**src/rtl/libstf.sv**
```systemverilog
// libstf: shared stream types, request descriptor and splitter defaults
package libstf;
  typedef logic [47:0] vaddress_t;
  typedef logic [31:0] alloc_size_t;
  localparam int DEFAULT_MAX_TRANSFER = 2048;
  localparam int DEFAULT_PAGE_SIZE = 4096;
  typedef struct packed {
    vaddress_t vaddr;
    logic [$clog2(DEFAULT_MAX_TRANSFER):0] len;
    logic last;
  } mem_req_t;
endpackage

```
**src/rtl/mem_chunk_calc.sv**
```systemverilog
// mem_chunk_calc: length of the next request bounded by remaining bytes, max transfer and page end
module mem_chunk_calc import libstf::*; #(
  parameter int MAX_TRANSFER = DEFAULT_MAX_TRANSFER,
  parameter int PAGE_SIZE = DEFAULT_PAGE_SIZE
) (
  input  logic [$clog2(PAGE_SIZE)-1:0]  i_off,
  input  alloc_size_t                   i_rem,
  output logic [$clog2(MAX_TRANSFER):0] o_len,
  output logic                          o_last
);
  localparam int PW = $clog2(PAGE_SIZE);
  localparam int LW = $clog2(MAX_TRANSFER) + 1;
  typedef logic [PW:0] page_t;
  typedef logic [LW-1:0] len_t;
  page_t w_page;
  len_t  w_lim;
  assign w_page = page_t'(PAGE_SIZE) - {1'b0, i_off};
  assign w_lim  = (w_page < page_t'(MAX_TRANSFER)) ? w_page[LW-1:0] : len_t'(MAX_TRANSFER);
  assign o_last = i_rem <= alloc_size_t'(w_lim);
  assign o_len  = o_last ? i_rem[LW-1:0] : w_lim;
endmodule

```
**src/rtl/mem_buffer_splitter.sv**
```systemverilog
// mem_buffer_splitter: splits buffer descriptors into bounded, page-safe memory requests; MEM_SPLIT_STATS_EN adds statistics counters
module mem_buffer_splitter import libstf::*; #(
  parameter int MAX_TRANSFER = DEFAULT_MAX_TRANSFER,
  parameter int PAGE_SIZE = DEFAULT_PAGE_SIZE
) (
  input  logic                          clk,
  input  logic                          rst,
  input  logic                          in_valid,
  output logic                          in_ready,
  input  vaddress_t                     in_vaddr,
  input  alloc_size_t                   in_size,
  output logic                          out_valid,
  input  logic                          out_ready,
  output vaddress_t                     out_vaddr,
  output logic [$clog2(MAX_TRANSFER):0] out_len,
  output logic                          out_last
`ifdef MEM_SPLIT_STATS_EN
  ,
  output logic [31:0]                   stat_buffers,
  output logic [31:0]                   stat_requests,
  output logic [31:0]                   stat_zero
`endif
);
  localparam int PW = $clog2(PAGE_SIZE);
  localparam int LW = $clog2(MAX_TRANSFER) + 1;
  localparam logic [0:0] IDLE = 1'b0;
  localparam logic [0:0] ISSUE = 1'b1;
  logic [0:0]  r_state;
  vaddress_t   r_addr, r_vaddr, w_next_addr;
  alloc_size_t r_rem, w_next_rem;
  logic [LW-1:0] r_len, w_len;
  logic r_last, w_last, w_idle, w_accept, w_start, w_adv;
  assign w_idle      = r_state == IDLE;
  assign w_accept    = w_idle && in_valid;
  assign w_start     = w_accept && in_size != '0;
  assign w_adv       = !w_idle && out_ready;
  assign w_next_addr = r_addr + vaddress_t'(r_len);
  assign w_next_rem  = r_rem - alloc_size_t'(r_len);
  assign in_ready    = w_idle;
  assign out_valid   = !w_idle;
  assign out_vaddr   = r_vaddr;
  assign out_len     = r_len;
  assign out_last    = r_last;
  mem_chunk_calc #(.MAX_TRANSFER(MAX_TRANSFER), .PAGE_SIZE(PAGE_SIZE)) u_calc (
    .i_off (w_idle ? in_vaddr[PW-1:0] : w_next_addr[PW-1:0]),
    .i_rem (w_idle ? in_size : w_next_rem),
    .o_len (w_len),
    .o_last(w_last)
  );
  // walk the buffer: latch on accept, advance on each handshake, preload the next chunk
  always_ff @(posedge clk) begin
    if (rst) begin
      r_state <= IDLE;
      r_addr  <= '0;
      r_rem   <= '0;
      r_vaddr <= '0;
      r_len   <= '0;
      r_last  <= 1'b0;
    end else begin
      if (w_start) begin
        r_state <= ISSUE;
        r_addr  <= in_vaddr;
        r_rem   <= in_size;
      end
      if (w_adv) begin
        r_addr  <= w_next_addr;
        r_rem   <= w_next_rem;
        r_state <= r_last ? IDLE : ISSUE;
      end
      if (w_start || (w_adv && !r_last)) begin
        r_vaddr <= w_idle ? in_vaddr : w_next_addr;
        r_len   <= w_len;
        r_last  <= w_last;
      end
    end
  end
`ifdef MEM_SPLIT_STATS_EN
  // count accepted descriptors, output handshakes and dropped zero-size descriptors
  always_ff @(posedge clk) begin
    if (rst) begin
      stat_buffers  <= '0;
      stat_requests <= '0;
      stat_zero     <= '0;
    end else begin
      stat_buffers  <= stat_buffers + 32'(w_accept);
      stat_requests <= stat_requests + 32'(w_adv);
      stat_zero     <= stat_zero + 32'(w_accept && in_size == '0);
    end
  end
`endif
endmodule

```
**config.mk**
```make
export PLATFORM = ihp-sg13g2
export DESIGN_NAME = mem_buffer_splitter
export DESIGN_NICKNAME = d
export VERILOG_FILES = /design/src/rtl/libstf.sv /design/src/rtl/mem_chunk_calc.sv /design/src/rtl/mem_buffer_splitter.sv
export SDC_FILE = /design/constraint.sdc
export NUM_CORES = 1
export LEC_CHECK = 0
export ABC_CLOCK_PERIOD_IN_PS = 2500
export BUFFER_PORTS_ARGS = -buffer_cell sg13g2_buf_1
export CAP_MARGIN = 30
export CORE_UTILIZATION = 40
export DETAILED_ROUTE_END_ITERATION = 10
export HOLD_SLACK_MARGIN = 0.08
export PLACE_DENSITY_LB_ADDON = 0.08
export SLEW_MARGIN = 20
export SYNTH_ARGS = -nofsm -noshare
export SYNTH_HDL_FRONTEND = slang
export SYNTH_SLANG_ARGS = --single-unit
```
**constraint.sdc**
```tcl
create_clock -name clk -period 2.5 [get_ports clk]
set_input_delay 0 -clock clk [delete_from_list [all_inputs] [get_ports clk]]
set_output_delay 0 -clock clk [all_outputs]
set_load 0.01 [all_outputs]
```
# Yosys cells after proc, flatten, opt, wreduce, memory -nomap -nowiden
# Index checks and enable logic that the tools add are counted.
# op_classes
add_sub_neg,3
order_cmp,2
muxes,12
n_bitwise,1
reduce_logical,8
# ops
cell,count
$mux W48,3
$mux W32,3
$add A48 B12 Y48,1
$mux W12,3
$le A32 B12 Y1,1
$reduce_bool A32 Y1,1
$sub A32 B12 Y32,1
$lt A13 B12 Y1 const B,1
$sub A13 B12 Y13 const A,1
$logic_and A1 B1 Y1,4
$mux W1,3
$reduce_bool A2 Y1,1
$logic_not A1 Y1,1
$logic_or A1 B1 Y1,1
$not A1 Y1,1
# totals
register_bits,142
inputBits,84
out_inout_bits,63
wordCells,32

# Longest topological paths before layout
# depth
word_depth,7
ltp_mapped,20

# Cells and area by module
# A second synthesis with hierarchy kept.
# hier_totals
hier_cells,1515
hier_area_um2,20412.4
# modules_own_cells
module,n_inst,cells_per_inst,area_per_inst_um2
mem_buffer_splitter,1,1307,18284.3
mem_chunk_calc,1,208,2128.1

# Worst setup path after synthesis
# Ideal clock, no wire load.
# synth_path
kind,reg-to-reg
start,reg r_len[1] (netlist: out_len[1])
end,reg r_len[11] (netlist: out_len[11])
setup_ns,0.126
arrival_time_ns,2.487
setup_slack_ns,-0.113
path_stages_with_launch,20
path_buffers,5
synth_period_minus_slack_ns,2.613
cell_sequence,dfrbpq_1 > buf_8 > xnor2_1 > mux2_1 > o21ai_1 > and4_1 > buf_2 > and4_1 > buf_2 > nand3_1 > buf_2 > nor3_2 > mux2_2 > xor2_1 > nand3_1 > nor4_2 > buf_4 > nor3_1 > mux2_1 > nor3_2
# synth_between
elab_chain_cells,7
elab_cells_between_ends,9
# synth_lines
element,line_no,source
"start, declared",mem_buffer_splitter.sv:31,"logic [LW-1:0] r_len, w_len;"
"start signal, assigned",mem_buffer_splitter.sv:72,r_len <= w_len;
$add A48 B12 Y48,mem_buffer_splitter.sv:37,assign w_next_addr = r_addr + vaddress_t'(r_len);
$mux W12,mem_buffer_splitter.sv:45,".i_off (w_idle ? in_vaddr[PW-1:0] : w_next_addr[PW-1:0]),"
$sub A13 B12 Y13,mem_chunk_calc.sv:17,"assign w_page = page_t'(PAGE_SIZE) - {1'b0, i_off};"
$lt A13 B12 Y1,mem_chunk_calc.sv:18,assign w_lim = (w_page < page_t'(MAX_TRANSFER)) ? w_page[LW-1:0] : len_t'(MAX_TRANSFER);
$mux W12,mem_chunk_calc.sv:18,
$le A32 B12 Y1,mem_chunk_calc.sv:19,assign o_last = i_rem <= alloc_size_t'(w_lim);
$mux W12 *,mem_chunk_calc.sv:20,assign o_len = o_last ? i_rem[LW-1:0] : w_lim;
# Every way passes the cells marked *; elsewhere a longest branch is shown, timed or not.
# A chain may end at the register's enable or synchronous reset.

# Worst setup path after layout
# layout_path
start,reg r_len[1] (netlist: out_len[1])
end,reg r_len[1] (netlist: out_len[1])
# Same word-level chain as after synthesis.

==> summary.txt <==
Yosys
  – Ys flop type: dfrbpq_1
  – Post-Syn Area: 21,100 sq um
  – FF+latch count, synth: 142
  – Post-Synthesis Cells: 1,643
  – Sequential cell area fraction in the yosys report: 33.0%
  – Ys Warns: 1
  – Synth cell types: 37
  – Synth Area per Inst: 12.8 sq um

Power and ir drop
  – Max IR drop VDD: 10.9 mV
  – Lkg Pwr: 1.57 uW
  – Pwr/cell area: 280 nW/um^2
  – Power, Total: 8190 uW

Critical path
  – Crit path kind: register to register
  – Slowest cell on crit path: mux2_2
  – WP data required: 2.74 ns
  – Critical path fanouts, max: 4
  – R2r worst-path depth: 18
  – Critical Path Source Type: register
  – Reg-to-Reg Start: out_len[1]
  – Reg2reg setup slack: -0.26 ns
  – CP Cell Sequence: a22oi_1 > o21ai_1 > buf_1 > a22oi_1 > buf_1 > mux2_2 > inv_1 > nand3_1 > buf_4 > nor3_2 > mux2_2 > xor2_1 > nand3_1 > nor4_2 > buf_2 > nand2b_1 > mux2_1 > a21oi_2
  – CP Capture Type: register
  – Max stage delay on crit path: 0.24 ns
  – CP arrival: 3.00 ns
  – Worst setup path start: out_len[1]

Hold path
  – Hold path cells: 4
  – Hold Startpoint: in_size[23]
  – HP Class: input pin to register

Floorplan
  – Die Y: 264 um
  – DIE WIDTH: 264 um
  – Die area: 69,900 sq um
  – Core area: 51,900 sq um
  – FP Rows: 60
  – Initial Util: 40.6%
  – IO Count: 147
  – Tap Count: 0

Global routing
  – Metal2 GRT Util: 27.3%
  – Initial antenna violation count: 0
  – Vias in the first global route: 14,200
  – GRT Util Overall: 11.4%
  – Most crowded layer after global routing: Metal2
  – First-pass GRT wire length: 94.2 mm
  – Metal4 Use GR: 0.463%
  – Grt total ovfl: 0
  – Pin count of the biggest net entering global routing: 17
  – GRT Metal3 Usage: 18.7%

STA
  – Fin crit share: 110%
  – Max_slew headroom: 83.2%
  – Unrepaired setup endpoints after global routing: yes
  – Final setup fails: 23
  – Final hold vios: 0
  – Setup ws final: -0.257 ns
  – Tmin final: 2.76 ns
  – Slew @ Worst Pin: 0.422 ns
  – Worst Skew: 0.0105 ns
  – Fmax: 0.363 GHz
  – Max-slew violation count: 0
  – Final TNS setup: -3.19 ns
  – Max-fanout violation count: 1

Final layout
  – ANT cells: 0
  – Fill cell total of the finished layout: 3,024
  – Area grow syn2layout: 39.0%
  – Layout Utilization: 56.4%
  – Multi-input logic area: 12,800 sq um
  – Final nets: 2,501
  – Design area: 29,300 sq um
  – Most common cell after layout, fill and taps aside: buf_1
  – Reg area: 6970 sq um
  – Share of cells above drive strength 1: 9.06%
  – Most frequent cells in the layout: buf_1 (588), nand2_1 (190), nor2_1 (185)

Detailed routing
  – ANT nets after route: 0
  – WL Metal3: 27.6 mm
  – WL Metal2: 31.0 mm
  – First-pass DRT Iterations: 5
  – Wire length per cell: 25.3 um
  – Vias/cell: 5.81
  – DRC violations left: 0
  – Vias: 14,100
  – Routed Wire Length: 61.4 mm
  – Metal4 WL: 2.68 mm
  – Initial DRC Count: 818

CTS
  – Clock latency on the worst-skew pair: 0.38 ns
  – CTS Buf Count: 49
  – Clock transition at path regs: 0.03 ns
  – CTS Root Cell: buf_8
  – Clk sinks: 142
  – Htree depth: 5
  – Clock buffer depth: 3
  – CTS tree: done

Placement
  – IO Port Bufs: 146
  – HPWL Detailed: 47.1 mm
  – Placed cell areas: 25,000 sq um
  – Final GP Congestion: 0.556

Run status
  – Outcome: finished with violations
  – Violated checks: max-fanout violations, negative setup slack

Run
  – Max-Cap Viols: 0
worst paths after layout:
check                   to
max             out_len[1]
min              r_rem[23]
max reg2reg     out_len[1]
min reg2reg  out_vaddr[46]
layer usage:
metal	up-vias	share of wire, %
Metal5	-	0.075
Metal3	385	45
Metal2	6483	51
Metal1	7237	-
Metal4	7	4.4
cell usage after synthesis, drive strengths merged, types with 17 or more instances:
cell / number / share of area, %
a21o: 21 / 1.3
a21oi: 188 / 8.2
a221oi: 38 / 2.6
a22oi: 70 / 3.6
and2: 50 / 2.2
and4: 20 / 1.4
buf: 176 / 6.9
dfrbpq: 142 / 33
inv: 34 / 0.89
mux2: 17 / 1.5
nand2: 200 / 6.9
nand2b: 22 / 0.95
nand3: 56 / 2.4
nand4: 25 / 1.3
nor2: 197 / 6.9
nor2b: 32 / 1.4
nor3: 55 / 2.5
nor4: 33 / 1.9
o21ai: 127 / 5.5
or2: 20 / 0.86
xnor2: 61 / 4.2
xor2: 25 / 1.7
flip-flops by register name, summed over array words and instances, names as in the netlist:
name	count
r_addr	48
r_state	1
r_rem	32
out_vaddr	48
out_len	12
out_last	1
per-stage QoR:
| step | worst slack (ns) | cells | hold WS, ns |
|---|---|---|---|
| floorplan | 0.00107 | 1784 | 0.106 |
| global placement | -0.253 | 2175 | 0.212 |
| detailed placement | -0.261 | 2175 | 0.214 |
| CTS | -0.158 | 2410 | 0.166 |
| global route | -0.380 | 2429 | 0.216 |
| finish | -0.257 | 2429 | 0.216 |
worst max-delay path, delay by kind of cell (launching register included):
kind	cells	cell delay [ns]
compound gates	4	0.56
xor+xnor	1	0.10
buf+inv	5	0.54
flops	1	0.21
mux	3	0.55
simple gates	5	0.67
cell families (layout without fill, tap and decap cells):
family                 after synthesis  count (layout)  share of synthesized area (%)
multiplexers                        17              17                           1.48
AND/OR/NAND/NOR                    743             743                           30.7
XOR/XNOR                            86              86                           5.93
flip-flops                         142             142                           33.0
other                                1             142                         0.0345
AO/OA/AOI/OAI                      444             444                           21.1
buffers and inverters              210             855                           7.74
what timing repair did:
item,in CTS,in global routing
resized for setup,35,78
hold buffers,86,0
setup endpoints to repair,37,63
hold endpoints to repair,119,0
pin swaps,45,79
setup buffers,88,46
power breakdown:
part / internal [uW] / switching [uW] / total, uW
combinational: 831 / 1100 / 1930
clock: 1910 / 929 / 2840
sequential: 3310 / 104 / 3410
area by class of cell:
type / instances / area share, %
Inverter: 34 / 0.676
Clock buffer: 49 / 5.14
Sequential cell: 142 / 23.8
Timing Repair Buffer: 758 / 23.0
Multi-Input combinational cell: 1290 / 43.6
Clock inverter: 14 / 0.260
Tie cell: 142 / 3.52
No activity file was read; power rests on OpenSTA's default activity.
